[config.mk]
export PLATFORM = ihp-sg13g2
export DESIGN_NAME = load_store_unit_flat
export DESIGN_NICKNAME = d
export VERILOG_FILES = /design/src/rtl/load_store_unit_pkg.sv /design/src/rtl/load_store_unit_if.sv /design/src/rtl/load_store_unit_extend.sv /design/src/rtl/load_store_unit.sv /design/src/flat_wrapper.sv
export SDC_FILE = /design/constraint.sdc
export NUM_CORES = 1
export LEC_CHECK = 0
export ABC_AREA = 0
export BUFFER_PORTS_ARGS = -buffer_cell sg13g2_buf_4
export CAP_MARGIN = 30
export CORE_UTILIZATION = 50
export CTS_CLUSTER_SIZE = 4
export DETAILED_ROUTE_END_ITERATION = 8
export PLACE_DENSITY = 0.73
export SLEW_MARGIN = 20
export SYNTH_ARGS = -nofsm -noshare
export SYNTH_HDL_FRONTEND = slang
export SYNTH_SLANG_ARGS = --single-unit
[constraint.sdc]
create_clock -name clock -period 6 [get_ports clock]
set_input_delay 1.2 -clock clock [delete_from_list [all_inputs] [get_ports clock]]
set_output_delay 1.2 -clock clock [all_outputs]
set_load 0.005 [all_outputs]
[src/rtl/load_store_unit_pkg.sv]
// Shared types and constants for the load/store unit.
// Size codes, funct3 values, FSM states and size helper.
package lsu_pkg;

  localparam logic [31:0] BASE_ADDR = 32'h0100_0000;

  localparam logic [1:0] SIZE_BYTE = 2'b00;
  localparam logic [1:0] SIZE_HALF = 2'b01;
  localparam logic [1:0] SIZE_WORD = 2'b10;

  localparam logic [2:0] LB  = 3'b000;
  localparam logic [2:0] LH  = 3'b001;
  localparam logic [2:0] LW  = 3'b010;
  localparam logic [2:0] LBU = 3'b100;
  localparam logic [2:0] LHU = 3'b101;
  localparam logic [2:0] SB  = 3'b000;
  localparam logic [2:0] SH  = 3'b001;
  localparam logic [2:0] SW  = 3'b010;

  typedef enum logic [1:0] {
    IDLE,
    ACCESS,
    BYTES,
    RESP
  } state_e;

  function automatic logic [2:0] size_bytes(input logic [1:0] sz);
    case (sz)
      SIZE_BYTE: return 3'd1;
      SIZE_HALF: return 3'd2;
      default:   return 3'd4;
    endcase
  endfunction

endpackage

[src/rtl/load_store_unit_if.sv]
// Execute-side request/response bundle and data-memory port.
// master drives requests (execute) or the memory port (LSU).
interface lsu_req_if;
  logic        req_valid;
  logic        req_ready;
  logic        req_store;
  logic [2:0]  req_funct3;
  logic [31:0] req_addr;
  logic [31:0] req_wdata;
  logic        resp_valid;
  logic        resp_ready;
  logic [31:0] resp_rdata;
  logic        resp_fault;

  modport master (
    output req_valid, req_store, req_funct3,
    output req_addr, req_wdata, resp_ready,
    input  req_ready, resp_valid,
    input  resp_rdata, resp_fault
  );

  modport slave (
    input  req_valid, req_store, req_funct3,
    input  req_addr, req_wdata, resp_ready,
    output req_ready, resp_valid,
    output resp_rdata, resp_fault
  );
endinterface

interface lsu_mem_if;
  logic [31:0] mem_address;
  logic [31:0] mem_data_in;
  logic        mem_read_write;
  logic [2:0]  mem_access_size;
  logic [31:0] mem_data_out;

  modport master (
    output mem_address, mem_data_in,
    output mem_read_write, mem_access_size,
    input  mem_data_out
  );

  modport slave (
    input  mem_address, mem_data_in,
    input  mem_read_write, mem_access_size,
    output mem_data_out
  );
endinterface

[src/rtl/load_store_unit_extend.sv]
// Sign/zero extender for byte-assembled load data.
// Word passes through; byte/half extend unless unsigned.
module lsu_extend
  import lsu_pkg::*;
(
  input  logic [31:0] raw_i,
  input  logic [1:0]  size_i,
  input  logic        uns_i,
  output logic [31:0] data_o
);

  logic sb;
  logic sh;

  assign sb = ~uns_i & raw_i[7];
  assign sh = ~uns_i & raw_i[15];

  always_comb begin
    data_o = raw_i;
    unique case (1'b1)
      (size_i == SIZE_BYTE):
        data_o = {{24{sb}}, raw_i[7:0]};
      (size_i == SIZE_HALF):
        data_o = {{16{sh}}, raw_i[15:0]};
      default:
        data_o = raw_i;
    endcase
  end

endmodule

[src/rtl/load_store_unit.sv]
// Data-memory initiator: aligned single access or byte-split
// misaligned access, with registered response and fault flag.
module load_store_unit #(
  parameter logic [31:0] BASE_ADDR        = lsu_pkg::BASE_ADDR,
  parameter int unsigned MEM_DEPTH        = 1048576,
  parameter bit          ALLOW_MISALIGNED = 1'b1
) (
  input  logic      clock,
  input  logic      reset,
  lsu_req_if.slave  req,
  lsu_mem_if.master mem
);
  import lsu_pkg::*;

  localparam logic [32:0] LO = {1'b0, BASE_ADDR};
  localparam logic [32:0] HI =
    {1'b0, BASE_ADDR} + 33'(MEM_DEPTH) - 33'd1;
  localparam logic [2:0] ACC_BYTE = 3'b100;

  state_e      state_q, state_d;
  logic [31:0] addr_q, addr_d;
  logic [31:0] wdata_q, wdata_d;
  logic [2:0]  f3_q, f3_d;
  logic        store_q, store_d;
  logic [1:0]  cnt_q, cnt_d;
  logic [31:0] asm_q, asm_d;
  logic        rv_q, rv_d;
  logic [31:0] rd_q, rd_d;
  logic        rf_q, rf_d;
  logic [31:0] maddr_q, maddr_d;
  logic [31:0] mdata_q, mdata_d;
  logic [2:0]  msize_q, msize_d;

  logic [31:0] m_addr;
  logic [31:0] m_data;
  logic [2:0]  m_size;
  logic        m_we;

  logic [1:0]  sz;
  logic [32:0] last;
  logic        illegal;
  logic        mis;
  logic        oor;
  logic        fault;

  logic [31:0] asm_nxt;
  logic [31:0] ext_data;
  logic [7:0]  wbyte;
  logic        byte_last;

  assign sz = req.req_funct3[1:0];

  always_comb begin
    illegal = (sz == 2'b11)
            | (req.req_store & req.req_funct3[2])
            | (~req.req_store & req.req_funct3[2]
               & (sz == SIZE_WORD));
    mis = ((sz == SIZE_HALF) & req.req_addr[0])
        | ((sz == SIZE_WORD) & (req.req_addr[1:0] != 2'b00));
    // 33-bit end address so a window at the top cannot wrap
    last = {1'b0, req.req_addr}
         + {30'b0, size_bytes(sz)} - 33'd1;
    oor = ({1'b0, req.req_addr} < LO) | (last > HI);
    fault = illegal | oor | (mis & ~ALLOW_MISALIGNED);
  end

  always_comb begin
    asm_nxt = asm_q;
    asm_nxt[{cnt_q, 3'b000} +: 8] = mem.mem_data_out[7:0];
  end

  assign wbyte = wdata_q[{cnt_q, 3'b000} +: 8];
  assign byte_last = (f3_q[1:0] == SIZE_HALF)
                   ? (cnt_q == 2'd1)
                   : (cnt_q == 2'd3);

  lsu_extend u_ext (
    .raw_i  (asm_nxt),
    .size_i (f3_q[1:0]),
    .uns_i  (f3_q[2]),
    .data_o (ext_data)
  );

  always_comb begin
    state_d = state_q;
    addr_d  = addr_q;
    wdata_d = wdata_q;
    f3_d    = f3_q;
    store_d = store_q;
    cnt_d   = cnt_q;
    asm_d   = asm_q;
    rv_d    = rv_q;
    rd_d    = rd_q;
    rf_d    = rf_q;
    m_addr  = maddr_q;
    m_size  = msize_q;
    m_data  = mdata_q;
    m_we    = 1'b0;
    unique case (state_q)
      IDLE: begin
        if (req.req_valid) begin
          addr_d  = req.req_addr;
          wdata_d = req.req_wdata;
          f3_d    = req.req_funct3;
          store_d = req.req_store;
          cnt_d   = '0;
          asm_d   = '0;
          if (fault) begin
            state_d = RESP;
            rv_d    = 1'b1;
            rd_d    = '0;
            rf_d    = 1'b1;
          end else if (mis) begin
            state_d = BYTES;
          end else begin
            state_d = ACCESS;
          end
        end
      end
      ACCESS: begin
        m_addr  = addr_q;
        m_size  = f3_q;
        m_data  = wdata_q;
        m_we    = store_q;
        rd_d    = store_q ? '0 : mem.mem_data_out;
        rf_d    = 1'b0;
        rv_d    = 1'b1;
        state_d = RESP;
      end
      BYTES: begin
        m_addr = addr_q + {30'b0, cnt_q};
        m_size = ACC_BYTE;
        m_data = {24'b0, wbyte};
        m_we   = store_q;
        asm_d  = asm_nxt;
        cnt_d  = cnt_q + 2'd1;
        if (byte_last) begin
          state_d = RESP;
          rv_d    = 1'b1;
          rf_d    = 1'b0;
          rd_d    = store_q ? '0 : ext_data;
        end
      end
      RESP: begin
        if (req.resp_ready) begin
          rv_d    = 1'b0;
          state_d = IDLE;
        end
      end
      default: state_d = IDLE;
    endcase
    maddr_d = m_addr;
    msize_d = m_size;
    mdata_d = m_data;
  end

  always_ff @(posedge clock) begin
    if (reset) begin
      state_q <= IDLE;
      addr_q  <= '0;
      wdata_q <= '0;
      f3_q    <= '0;
      store_q <= 1'b0;
      cnt_q   <= '0;
      asm_q   <= '0;
      rv_q    <= 1'b0;
      rd_q    <= '0;
      rf_q    <= 1'b0;
      maddr_q <= BASE_ADDR;
      mdata_q <= '0;
      msize_q <= '0;
    end else begin
      state_q <= state_d;
      addr_q  <= addr_d;
      wdata_q <= wdata_d;
      f3_q    <= f3_d;
      store_q <= store_d;
      cnt_q   <= cnt_d;
      asm_q   <= asm_d;
      rv_q    <= rv_d;
      rd_q    <= rd_d;
      rf_q    <= rf_d;
      maddr_q <= maddr_d;
      mdata_q <= mdata_d;
      msize_q <= msize_d;
    end
  end

  // a reset cycle must never commit a write, even mid-split
  assign mem.mem_read_write  = m_we & ~reset;
  assign mem.mem_address     = m_addr;
  assign mem.mem_access_size = m_size;
  assign mem.mem_data_in     = m_data;

  assign req.req_ready  = (state_q == IDLE);
  assign req.resp_valid = rv_q;
  assign req.resp_rdata = rd_q;
  assign req.resp_fault = rf_q;

endmodule

[src/flat_wrapper.sv]
// flat-port wrapper written by rule: the top's interface ports become plain ports
module load_store_unit_flat import lsu_pkg::*;
#(
  parameter logic [31:0] BASE_ADDR        = lsu_pkg::BASE_ADDR,
  parameter int unsigned MEM_DEPTH        = 1048576,
  parameter bit          ALLOW_MISALIGNED = 1'b1
)
  (clock, reset, req_req_valid, req_req_store, req_req_funct3, req_req_addr, req_req_wdata, req_resp_ready, req_req_ready, req_resp_valid, req_resp_rdata, req_resp_fault, mem_mem_address, mem_mem_data_in, mem_mem_read_write, mem_mem_access_size, mem_mem_data_out);
  lsu_req_if req_i ();
  lsu_mem_if mem_i ();
  input  logic clock;
  input  logic reset;
  input wire logic [$bits(req_i.req_valid)-1:0] req_req_valid;
  input wire logic [$bits(req_i.req_store)-1:0] req_req_store;
  input wire logic [$bits(req_i.req_funct3)-1:0] req_req_funct3;
  input wire logic [$bits(req_i.req_addr)-1:0] req_req_addr;
  input wire logic [$bits(req_i.req_wdata)-1:0] req_req_wdata;
  input wire logic [$bits(req_i.resp_ready)-1:0] req_resp_ready;
  output wire logic [$bits(req_i.req_ready)-1:0] req_req_ready;
  output wire logic [$bits(req_i.resp_valid)-1:0] req_resp_valid;
  output wire logic [$bits(req_i.resp_rdata)-1:0] req_resp_rdata;
  output wire logic [$bits(req_i.resp_fault)-1:0] req_resp_fault;
  output wire logic [$bits(mem_i.mem_address)-1:0] mem_mem_address;
  output wire logic [$bits(mem_i.mem_data_in)-1:0] mem_mem_data_in;
  output wire logic [$bits(mem_i.mem_read_write)-1:0] mem_mem_read_write;
  output wire logic [$bits(mem_i.mem_access_size)-1:0] mem_mem_access_size;
  input wire logic [$bits(mem_i.mem_data_out)-1:0] mem_mem_data_out;
  assign req_i.req_valid = req_req_valid;
  assign req_i.req_store = req_req_store;
  assign req_i.req_funct3 = req_req_funct3;
  assign req_i.req_addr = req_req_addr;
  assign req_i.req_wdata = req_req_wdata;
  assign req_i.resp_ready = req_resp_ready;
  assign req_req_ready = req_i.req_ready;
  assign req_resp_valid = req_i.resp_valid;
  assign req_resp_rdata = req_i.resp_rdata;
  assign req_resp_fault = req_i.resp_fault;
  assign mem_mem_address = mem_i.mem_address;
  assign mem_mem_data_in = mem_i.mem_data_in;
  assign mem_mem_read_write = mem_i.mem_read_write;
  assign mem_mem_access_size = mem_i.mem_access_size;
  assign mem_i.mem_data_out = mem_mem_data_out;
  load_store_unit #(.BASE_ADDR(BASE_ADDR), .MEM_DEPTH(MEM_DEPTH), .ALLOW_MISALIGNED(ALLOW_MISALIGNED)) u_core (.clock(clock), .reset(reset), .req(req_i), .mem(mem_i));
endmodule
==> results of run 1 <==
==> state kept, by name (all words and copies together), names as in the netlist <==
register               flops
u_core.cnt_q               2
u_core.req.resp_rdata     32
u_core.req.resp_valid      1
u_core.req.resp_fault      1
u_core.addr_q             32
u_core.wdata_q            32
u_core.store_q             1
u_core.msize_q             3
u_core.asm_q              32
u_core.mdata_q            32
u_core.maddr_q            32
u_core.f3_q                3
u_core.state_q             2
==> final timing paths <==
path	slack [ns]	endpoint
max	2.27	mem_mem_address[28]
min	0.30	u_core.asm_q[13]
max reg2reg	3.42	u_core.req.resp_rdata[2]
min reg2reg	0.30	u_core.asm_q[13]
==> power breakdown <==
group          internal (mW)  switching [mW]
registers               1.98          0.0452
clock network           1.45           0.543
logic                  0.283           0.336
total                   3.71           0.924
==> cells in the final DEF, fill, tap and decap left out, types with 6 or more instances in the layout <==
| master | netlist | routed |
|---|---|---|
| xor2_1 | 19 | 19 |
| or2_1 | 13 | 13 |
| nand2b_1 | 12 | 12 |
| and3_1 | 8 | 8 |
| dfrbpq_1 | 205 | 205 |
| xnor2_1 | 22 | 22 |
| a21o_1 | 24 | 24 |
| buf_16 | 0 | 56 |
| nor2_1 | 131 | 131 |
| nand3_1 | 16 | 16 |
| buf_1 | 126 | 137 |
| a22oi_1 | 104 | 104 |
| buf_4 | 2 | 206 |
| inv_1 | 56 | 57 |
| a221oi_1 | 6 | 6 |
| nand3b_1 | 12 | 12 |
| and2_1 | 54 | 54 |
| nor2b_1 | 37 | 37 |
| a21oi_1 | 131 | 131 |
| buf_8 | 5 | 9 |
| nand4_1 | 20 | 20 |
| nor3_1 | 17 | 17 |
| mux2_1 | 101 | 101 |
| nor4_1 | 13 | 13 |
| nor4_2 | 6 | 6 |
| nand2_1 | 205 | 205 |
| and4_1 | 9 | 9 |
| o21ai_1 | 66 | 66 |
| tiehi | 1 | 205 |
==> stage by stage <==
| stage | cells | setup WS (ns) |
|---|---|---|
| floorplan | 1643 | 3.06 |
| global placement | 1846 | 2.29 |
| detailed placement | 1846 | 2.19 |
| CTS | 1913 | 2.19 |
| global route | 1913 | 2.02 |
| finish | 1913 | 2.27 |
==> area by class of cell <==
| type | instances | area [sq um] |
|---|---|---|
| Timing Repair Buffer | 343 | 3980 |
| Inverter | 56 | 305 |
| Clock inverter | 2 | 12.7 |
| Multi-Input combinational cell | 1037 | 10600 |
| Sequential cell | 205 | 10000 |
| Clock buffer | 65 | 2750 |
| Fill cell | 2179 | 14400 |
| Tie cell | 205 | 1490 |
==> critical path, cell delays in order, from the launching register on <==
cell and delay (ns):
dfrbpq_1 0.24, nand2_2 0.09, o21ai_1 0.22, and4_1 0.33, nand4_1 0.30, nor4_2 0.25, and4_1 0.24, nand4_1 0.14
xor2_1 0.15, a21oi_1 0.14, buf_4 0.12
==> routing by layer <==
metal | up-vias | wire (um) | GRT usage, %
Metal5 | - | 71 | 0
Metal4 | 6 | 1340 | 0.338
Metal3 | 197 | 23400 | 18.4
Metal2 | 4960 | 25000 | 25.6
Metal1 | 5828 | - | -
==> logic make-up (layout without fill, tap and decap cells) <==
logic type	after synthesis	in the layout	share of synthesized area, %
AO/OA/AOI/OAI	332	332	15.1
multiplexers	101	101	8.32
AND/OR/NAND/NOR	563	563	21.8
other	1	205	0.0329
flip-flops	205	205	45.6
buffers and inverters	196	466	6.49
XOR/XNOR	41	41	2.70
==> run_results.csv, run 1 <==
group,metric,value,unit
pwr,leakage,1090,nW
min_path,hp-start,"u_core.asm_q[13]",
cells_and_area,num_antenna_cells,0,
clock_tree,postCtsSetupRepairBufs,0,
grt,grt_start_max_net_pins,9,
drt,drt_wl_total,49800,um
logic_synthesis,synth_area_leaders,"dfrbpq_1 (46%), mux2_1 (8.3%), nand2_1 (6.8%)",
min_path,whs_path_depth,2,
floorplan,tap_cells,0,
grt,antenna_found_initial,0,
drt,drt_pass1_iterations,4,
timing,final.setup.tns,0,ns
clock_tree,clk_latency,0.32,ns
pwr,ir_drop,0.00388,V
cells_and_area,final_cell_area,29100,sq um
logic_synthesis,ys_seq_area_share,45.6,%
logic_synthesis,synth_top_cell_by_area,"dfrbpq_1",
timing,setup_viol,0,
clock_tree,ctsResizeCount,0,
drt,wl_per_cell,26.0,um
setup_path,startpoint,"u_core.cnt_q[0]",
clock_tree,clock_sinks,205,
clock_tree,cts_tree,"done",
cells_and_area,syn2layout_area_growth,32.2,%
pwr,p_total,4.64,mW
outcome,status,"complete, no violations",
job,maxCapViolCount,0,
grt,gr-usage-all-layers,10.9,%
clock_tree,clkTransAtPathRegs,0.02,ns
pwr,powerDensity,159,nW/um^2
logic_synthesis,synth.avg_cell_area,15.3,sq um
setup_path,start_kind,"register",
logic_synthesis,yosys_warnings,1,
clock_tree,hold_buffers,0,
setup_path,r2r_start,"u_core.state_q[1]",
setup_path,critical_path_class,"reg2out",
timing,finalClockSkew,0.00818,ns
floorplan,core_region_area,43500,sq um
setup_path,worstRegToRegCells,12,
grt,grt_overflow,0,
logic_synthesis,synth.cell_area,22000,sq um
drt,routed_via_density,5.75,
logic_synthesis,netlist.area_leader.share,45.6,%
clock_tree,htree_num_levels,3,
placement,port_buffers,206,
clock_tree,cts-root-buf,"buf_8",
floorplan,dieArea,60000,sq um
placement,dp_hpwl,39900,um
cells_and_area,layout-drive-gt1-share,14.7,%
cells_and_area,nNetsFinal,2013,
drt,vias,10991,
logic_synthesis,netlist_instances,1439,
timing,rsz0062_at_grt,"false",
placement,dpl_cell_area,26400,sq um
timing,worst_slew_pin_slew,0.580,ns
drt,ant_nets,0,
timing,hold_slack,0.300,ns
timing,fmax,268,MHz
timing,hold_viol,0,
timing,finalMaxSlewViolations,0,
grt,grt_pass1_wl,78600,um
floorplan,die_x,245,um
placement,gp_congestion,0.568,
clock_tree,cts.path.max_buffers,3,
timing,fin_crit_sh,62.1,%
drt,drt_iter0_markers,570,
grt,grt_pass1_vias,11627,
clock_tree,numCtsBuffers,61,
min_path,hp-class,"reg2reg",
floorplan,start_util,50.6,%
setup_path,cp.required,4.80,ns
logic_synthesis,ys.flop_type,"dfrbpq_1",
floorplan,die_h,245,um
cells_and_area,final_util,67.0,%
timing,relSlewSlack,76.9,%
logic_synthesis,ys_ff_latch,205,
setup_path,cp-end-kind,"output pin",
setup_path,crit_path_max_fanout,6,
drt,drc,0,
floorplan,core.rowCount,55,
logic_synthesis,synth_top_cells_by_count,"dfrbpq_1 (205), nand2_1 (205), a21oi_1 (131), nor2_1 (131), buf_1 (126)",
logic_synthesis,synthDistinctLibCells,34,
timing,drv_fanout,0,
floorplan,pin_count,207,
timing,final.min_clock_period,3.73,ns
setup_path,worstPathArrival,2.53,ns
No activity file was read; power rests on OpenSTA's default activity.
==> run 2: changes to the inputs <==
ABC_AREA = 1   (was 0)
PLACE_DENSITY = 0.76   (was 0.73)
clock period = 3 ns   (was 6 ns; I/O delays follow)
==> run 2 against run 1 <==
  * Critical path type unchanged
  * Utilization rose by 3.4 points
  * Synthesized cell count rose by 9.4%
  * Largest cell class is now registers
  * Combinational power rose to 3.9 times the previous value
  * Hold slack got worse by 0.013 ns
  * The run now ends with negative setup slack unresolved
  * Global-route usage rose by 0.78 points
  * Non-clock buffer count rose by 71
  * Largest power group unchanged
==> run_results.csv, run 2 <==
group,metric,value,unit
floorplan,core.rowCount,54,
job,maxCapViolCount,0,
setup_path,crit_chain,"xor2_1 -> nand3_1 -> o21ai_1 -> nand4_1 -> buf_2 -> nor2_2 -> inv_2 -> nor3_2 -> buf_1 -> nand3_1 -> nor3_2 -> nand3_1 -> nor2_1 -> nand3b_1 -> buf_1 -> buf_1 -> nand2_1 -> nand3_1 -> o21ai_1 -> buf_4",
placement,port_buffers,206,
timing,rsz0062_at_grt,"true",
clock_tree,cts.path.max_buffers,3,
floorplan,die_h,242,um
clock_tree,clkTransAtPathRegs,0.02,ns
setup_path,cp.buffers_inverters,6,
drt,routed_via_density,5.57,
placement,dp_hpwl,40600,um
drt,drt_pass1_iterations,4,
outcome,status,"finished with violations",
timing,fmax,293,MHz
grt,grt_pass1_wl,80300,um
logic_synthesis,synth.cell_area,21300,sq um
grt,grt_start_max_net_pins,9,
logic_synthesis,synth_top_cell_by_area,"dfrbpq_1",
placement,dp.cells,2017,
grt,gr-usage-all-layers,11.7,%
timing,fin_crit_sh,114,%
floorplan,tap_cells,0,
drt,ant_nets,0,
timing,finalClockSkew,0.0103,ns
clock_tree,numCtsBuffers,61,
clock_tree,cts_tree,"done",
timing,final.min_clock_period,3.41,ns
cells_and_area,final_cell_mix,"nand2_1 (352), tiehi (205), dfrbpq_1 (203)",
setup_path,path_delay_family,"simple AND/OR/NAND/NOR gates",
logic_synthesis,synth.avg_cell_area,13.5,sq um
clock_tree,cts-root-buf,"buf_8",
timing,worst_slew_pin_slew,0.520,ns
timing,setup_viol,11,
floorplan,dieArea,58300,sq um
setup_path,cp.required,2.40,ns
cells_and_area,final_util,70.4,%
logic_synthesis,ys.flop_type,"dfrbpq_1",
logic_synthesis,yosysMostFrequentCell,"nand2_1",
timing,drv_fanout,0,
timing,hold_slack,0.288,ns
clock_tree,clk_latency,0.32,ns
pwr,ir_drop,0.0116,V
logic_synthesis,netlist_instances,1574,
timing,hold_viol,0,
clock_tree,clock_sinks,205,
logic_synthesis,ys_seq_area_share,47.1,%
timing,setup_slack,-0.408,ns
drt,drt_iter0_markers,744,
logic_synthesis,synth_top_cells_by_count,"nand2_1 (360), dfrbpq_1 (205), a21oi_1 (191), inv_1 (160), nor2_1 (159)",
setup_path,critical_path_class,"reg2out",
floorplan,die_x,242,um
floorplan,core_region_area,42000,sq um
clock_tree,htree_num_levels,3,
cells_and_area,num_antenna_cells,0,
cells_and_area,final_common_cell,"nand2_1",
pwr,powerDensity,370,nW/um^2
drt,vias,12075,
cells_and_area,syn2layout_area_growth,38.7,%
cells_and_area,layout-drive-gt1-share,15.3,%
setup_path,worst-path-stages,20,
grt,grt_pass1_vias,11971,
setup_path,worstRegToRegCells,32,
outcome,violations,"negative setup slack",
setup_path,crit_path_max_fanout,3,
logic_synthesis,ys_ff_latch,205,
logic_synthesis,synth_area_leaders,"dfrbpq_1 (47%), nand2_1 (12%), a21oi_1 (8.1%)",
setup_path,crit_path_frequent_cell,"nand3_1",
grt,antenna_found_initial,0,
setup_path,critPathMaxStageDelay,0.19,ns
grt,grt_overflow,0,
logic_synthesis,synthDistinctLibCells,31,
min_path,hp-class,"reg2reg",
setup_path,cp-end-kind,"output pin",
setup_path,worstPathArrival,2.81,ns
drt,wl_per_cell,24.1,um
setup_path,cp_slowest_cell,"dfrbpq_2",
pwr,p_total,10.9,mW
cells_and_area,fin_cells,2168,
timing,finalMaxSlewViolations,0,
placement,gp_congestion,0.539,
min_path,whs_path_depth,2,
timing,relSlewSlack,79.3,%
drt,drc,0,
logic_synthesis,yosys_warnings,1,
logic_synthesis,netlist.area_leader.share,47.1,%
pwr,leakage,1000,nW
setup_path,start_kind,"register",
floorplan,start_util,50.7,%
cells_and_area,nNetsFinal,2268,
floorplan,pin_count,207,
cells_and_area,nFillCells,2019,
drt,drt_wl_total,52200,um
run 2: worst min-delay path: stages (launching register included):
cell      delay, ns
dfrbpq_1       0.17
inv_1          0.03
a21oi_1        0.05
run 2: what timing repair did:
action | CTS | global route
gates resized for setup | 15 | 32
setup buffers | 96 | 30
hold buffers | 0 | 0
endpoints found under the setup margin | 14 | 35
pin swaps | 21 | 26
run 2: final timing paths:
path | from | endpoint | slack (ns)
setup / recovery | u_core.cnt_q[1] | mem_mem_address[24] | -0.41
hold / removal | u_core.wdata_q[3] | u_core.wdata_q[3] | 0.29
setup reg to reg | u_core.cnt_q[1] | u_core.maddr_q[23] | -0.15
hold reg to reg | u_core.wdata_q[3] | u_core.wdata_q[3] | 0.29
run 2: per-layer routing:
metal | part of all wire [%] | routed length (um) | global-route usage [%]
Metal2 | 53 | 27700 | 29.8
Metal4 | 4.7 | 2440 | 0.638
Metal5 | 0.038 | 20 | 0
Metal3 | 42 | 22100 | 17.6
run 2: per-stage QoR:
stage               instance area (sq um)  setup WS, ns  TNS (ns)
floorplan                           22800         0.462         0
global placement                    26000        0.0376         0
detailed placement                  26000       -0.0586    -0.165
CTS                                 29500        -0.247     -2.54
global route                        29600        -0.524     -5.34
finish                              29600        -0.408     -2.63
run 2: report_power, final:
group	switching (mW)	internal, mW	total [mW]
logic	1.37	1.06	2.43
registers	0.167	4.35	4.52
clock network	1.09	2.90	3.99
run 2: logic make-up (layout without fill, tap and decap cells):
| kind of cell | after synthesis | in the layout | share of synthesized area [%] |
|---|---|---|---|
| compound gates | 367 | 367 | 16.2 |
| xor+xnor | 46 | 46 | 3.13 |
| buf+inv | 253 | 643 | 7.46 |
| flops | 205 | 205 | 47.1 |
| mux | 4 | 4 | 0.340 |
| other cells | 1 | 205 | 0.0340 |
| simple gates | 698 | 698 | 25.7 |
run 2: layout make-up:
cell class	instances	area [sq um]	share of cell area, %
multi-input combinational	1115	9770	33.0
clock inverter	2	12.7	0.0429
timing repair buffer	414	4620	15.6
inverter	162	891	3.01
sequential	205	10000	34.0
clock buffer	65	2750	9.31
tie	205	1490	5.03
==> run 3: changes to the inputs <==
SYNTH_HIERARCHICAL = 1   (was unset)
==> run 3 against run 2 <==
  * The run still ends with negative setup slack unresolved
  * Critical path type unchanged
  * Highest routed layer unchanged
  * Synthesized cell count is 4.2% higher
  * Clock-buffer cell count stayed put
  * Via count is 0.16% higher
  * Largest cell class unchanged
  * First-iteration DRC count is 2.4% lower
  * Sequential cell count stayed put
  * Final cell count is 0.32% lower
  * Critical endpoint is now mem_mem_address[16]
==> run_results.csv, run 3 <==
group,metric,value,unit
clock_tree,clock_sinks,205,
job,maxCapViolCount,0,
logic_synthesis,ys.flop_type,"dfrbpq_1",
logic_synthesis,yosys_warnings,5,
pwr,p_total,10.7,mW
timing,final.min_clock_period,3.03,ns
logic_synthesis,yosysMostFrequentCell,"nand2_1",
cells_and_area,syn2layout_area_growth,34.6,%
floorplan,core_region_area,42500,sq um
logic_synthesis,netlist.area_leader.share,46.0,%
timing,fin_crit_sh,101,%
setup_path,start_kind,"register",
floorplan,tap_cells,0,
setup_path,worst-r2r-setup-slack,0.76,ns
pwr,ir_drop,0.00549,V
min_path,hold_end,"u_core/req.resp_rdata[17]",
min_path,hp-class,"reg2reg",
timing,setup_slack,-0.0278,ns
timing,fmax,330,MHz
placement,dp_hpwl,40800,um
clock_tree,cts_tree,"done",
setup_path,crit_path_max_fanout,5,
min_path,hp-start,"u_core/req.resp_rdata[17]",
grt,grt_overflow,0,
logic_synthesis,ys_seq_area_share,46.0,%
cells_and_area,final_cell_area,29400,sq um
logic_synthesis,synth_top_cell_by_area,"dfrbpq_1",
timing,setup_viol,3,
clock_tree,hold_buffers,0,
cells_and_area,nFillCells,2085,
timing,drv_fanout,0,
clock_tree,htree_num_levels,3,
clock_tree,clk_latency,0.33,ns
logic_synthesis,synth_top_cells_by_count,"nand2_1 (439), a21oi_1 (212), dfrbpq_1 (205), inv_1 (155)",
placement,port_buffers,206,
cells_and_area,final_util,69.1,%
floorplan,die_x,244,um
logic_synthesis,synthDistinctLibCells,31,
floorplan,die_h,244,um
clock_tree,cts-root-buf,"buf_8",
timing,hold_viol,0,
drt,drc,0,
outcome,violations,"negative setup slack",
floorplan,core.rowCount,54,
logic_synthesis,synth_area_leaders,"dfrbpq_1 (46%), nand2_1 (15%), a21oi_1 (8.8%)",
timing,finalMaxSlewViolations,0,
clock_tree,numCtsBuffers,61,
cells_and_area,layout-drive-gt1-share,14.1,%
setup_path,worstRegToRegCells,18,
grt,grt_start_max_net_pins,9,
setup_path,critical_path_class,"reg2out",
setup_path,worstReg2RegEnd,"u_core/maddr_q[16]",
drt,drt_pass1_iterations,5,
drt,drt_iter0_markers,726,
placement,dpl_cell_area,26400,sq um
drt,wl_per_cell,23.8,um
drt,vias,12094,
outcome,status,"finished with violations",
pwr,leakage,1030,nW
setup_path,cp-end-kind,"output pin",
timing,finalClockSkew,0.0116,ns
grt,antenna_found_initial,0,
floorplan,pin_count,207,
timing,rsz0062_at_grt,"true",
cells_and_area,num_antenna_cells,0,
logic_synthesis,synth.avg_cell_area,13.3,sq um
clock_tree,clkTransAtPathRegs,0.02,ns
floorplan,start_util,51.3,%
timing,worst_slew_pin_slew,0.328,ns
grt,grt_pass1_wl,78200,um
cells_and_area,regArea,10000,sq um
cells_and_area,final_cell_mix,"nand2_1 (437), a21oi_1 (211), buf_4 (209)",
setup_path,worstPathArrival,2.43,ns
logic_synthesis,ys_ff_latch,205,
clock_tree,cts.path.max_buffers,3,
cells_and_area,fin_cells,2161,
placement,pre_cts_ws,0.252,ns
grt,gr-usage-all-layers,11.1,%
drt,ant_nets,0,
drt,drt_wl_total,51400,um
cells_and_area,multiInputGateArea,10000,sq um
cells_and_area,nNetsFinal,2261,
floorplan,dieArea,59500,sq um
placement,gp_congestion,0.538,
pwr,powerDensity,365,nW/um^2
logic_synthesis,netlist_instances,1640,
logic_synthesis,synth.cell_area,21800,sq um
grt,grt_pass1_vias,11743,
min_path,whs_path_depth,2,
placement,dp.cells,2068,
setup_path,r2r_start,"u_core/cnt_q[1]",
timing,relSlewSlack,86.9,%
drt,routed_via_density,5.60,
cells_and_area,final_common_cell,"nand2_1",
setup_path,cp.required,2.40,ns
==> run 3: changes by cell type in the layout (fill, tap and decap cells not counted), moves of 17 or more <==
cell and delta:
nand2b_1 +25, nand2_1 +85, o21ai_1 -17, buf_1 -37
a21oi_1 +24, nor2_1 -53
==> run 3: kinds of logic (layout without fill, tap and decap cells) <==
group	after synthesis	after routing	share of synthesized area [%]
simple gates	757	757	27.4
compound gates	362	362	15.5
buf+inv	270	587	8.09
flops	205	205	46.0
xor+xnor	43	43	2.86
mux	2	2	0.166
other cells	1	205	0.0333
==> run 3: layer usage <==
layer	vias to the layer above	global-route usage [%]	wire length, um	share of wire, %
Metal2	5462	28.1	27000	53
Metal1	6294	-	-	-
Metal4	4	0.147	2090	4.1
Metal3	334	17.3	22300	43
Metal5	-	0	3	0.0058
==> run 3: repair_timing <==
item | CTS | global route
pin swaps | 1 | 16
setup buffers | 3 | 23
setup endpoints to repair | 6 | 11
gates resized for setup | 0 | 13
==> run 3: per-stage QoR <==
step                setup TNS (ns)  hold WS (ns)
detailed placement               0         0.284
global route                 -1.06         0.304
CTS                              0         0.292
finish                     -0.0519         0.290
floorplan                        0         0.266
global placement                 0         0.278
==> run 3: worst max path at each step <==
stage,to,slack (ns),cells past startpoint,startpoint
6_report,mem_mem_address[16],-0.03,18,u_core/cnt_q[1]
3_3_place_gp,mem_mem_address[31],0.31,15,u_core/cnt_q[1]
4_1_cts,mem_mem_address[16],0.02,17,u_core/cnt_q[1]
5_1_grt,mem_mem_address[16],-0.18,18,u_core/cnt_q[1]
3_5_place_dp,u_core/req.resp_rdata[10],0.25,26,req_req_addr[9]
2_1_floorplan,mem_mem_address[31],0.60,15,u_core/cnt_q[1]
==> run 3: final cells by class <==
| cell class | count | area share (%) |
|---|---|---|
| flip-flops and latches | 205 | 34.2 |
| multi-input cells | 1164 | 34.2 |
| repair buffers | 365 | 14.3 |
| clock buffers | 65 | 9.37 |
| tie cells | 205 | 5.07 |
| inverters | 155 | 2.89 |
| clock inverters | 2 | 0.0432 |
==> run 3: critical path: stages (launching register included) <==
cell,delay [ns]
dfrbpq_2,0.20
xor2_1,0.14
nand3_1,0.14
nand2_2,0.07
nand4_1,0.10
buf_4,0.11
buf_1,0.07
nor2_1,0.09
inv_2,0.06
nor2_2,0.07
nand2_2,0.10
nor2_2,0.08
nand4_1,0.16
nor2_2,0.12
nand4_1,0.16
o21ai_1,0.13
nand3_1,0.14
nand2_1,0.06
buf_4,0.09
==> run 3: report_power, final <==
part	switching (mW)	internal [mW]	total, mW
logic	1.28	0.965	2.25
clock network	1.09	2.90	4.00
registers	0.166	4.30	4.47
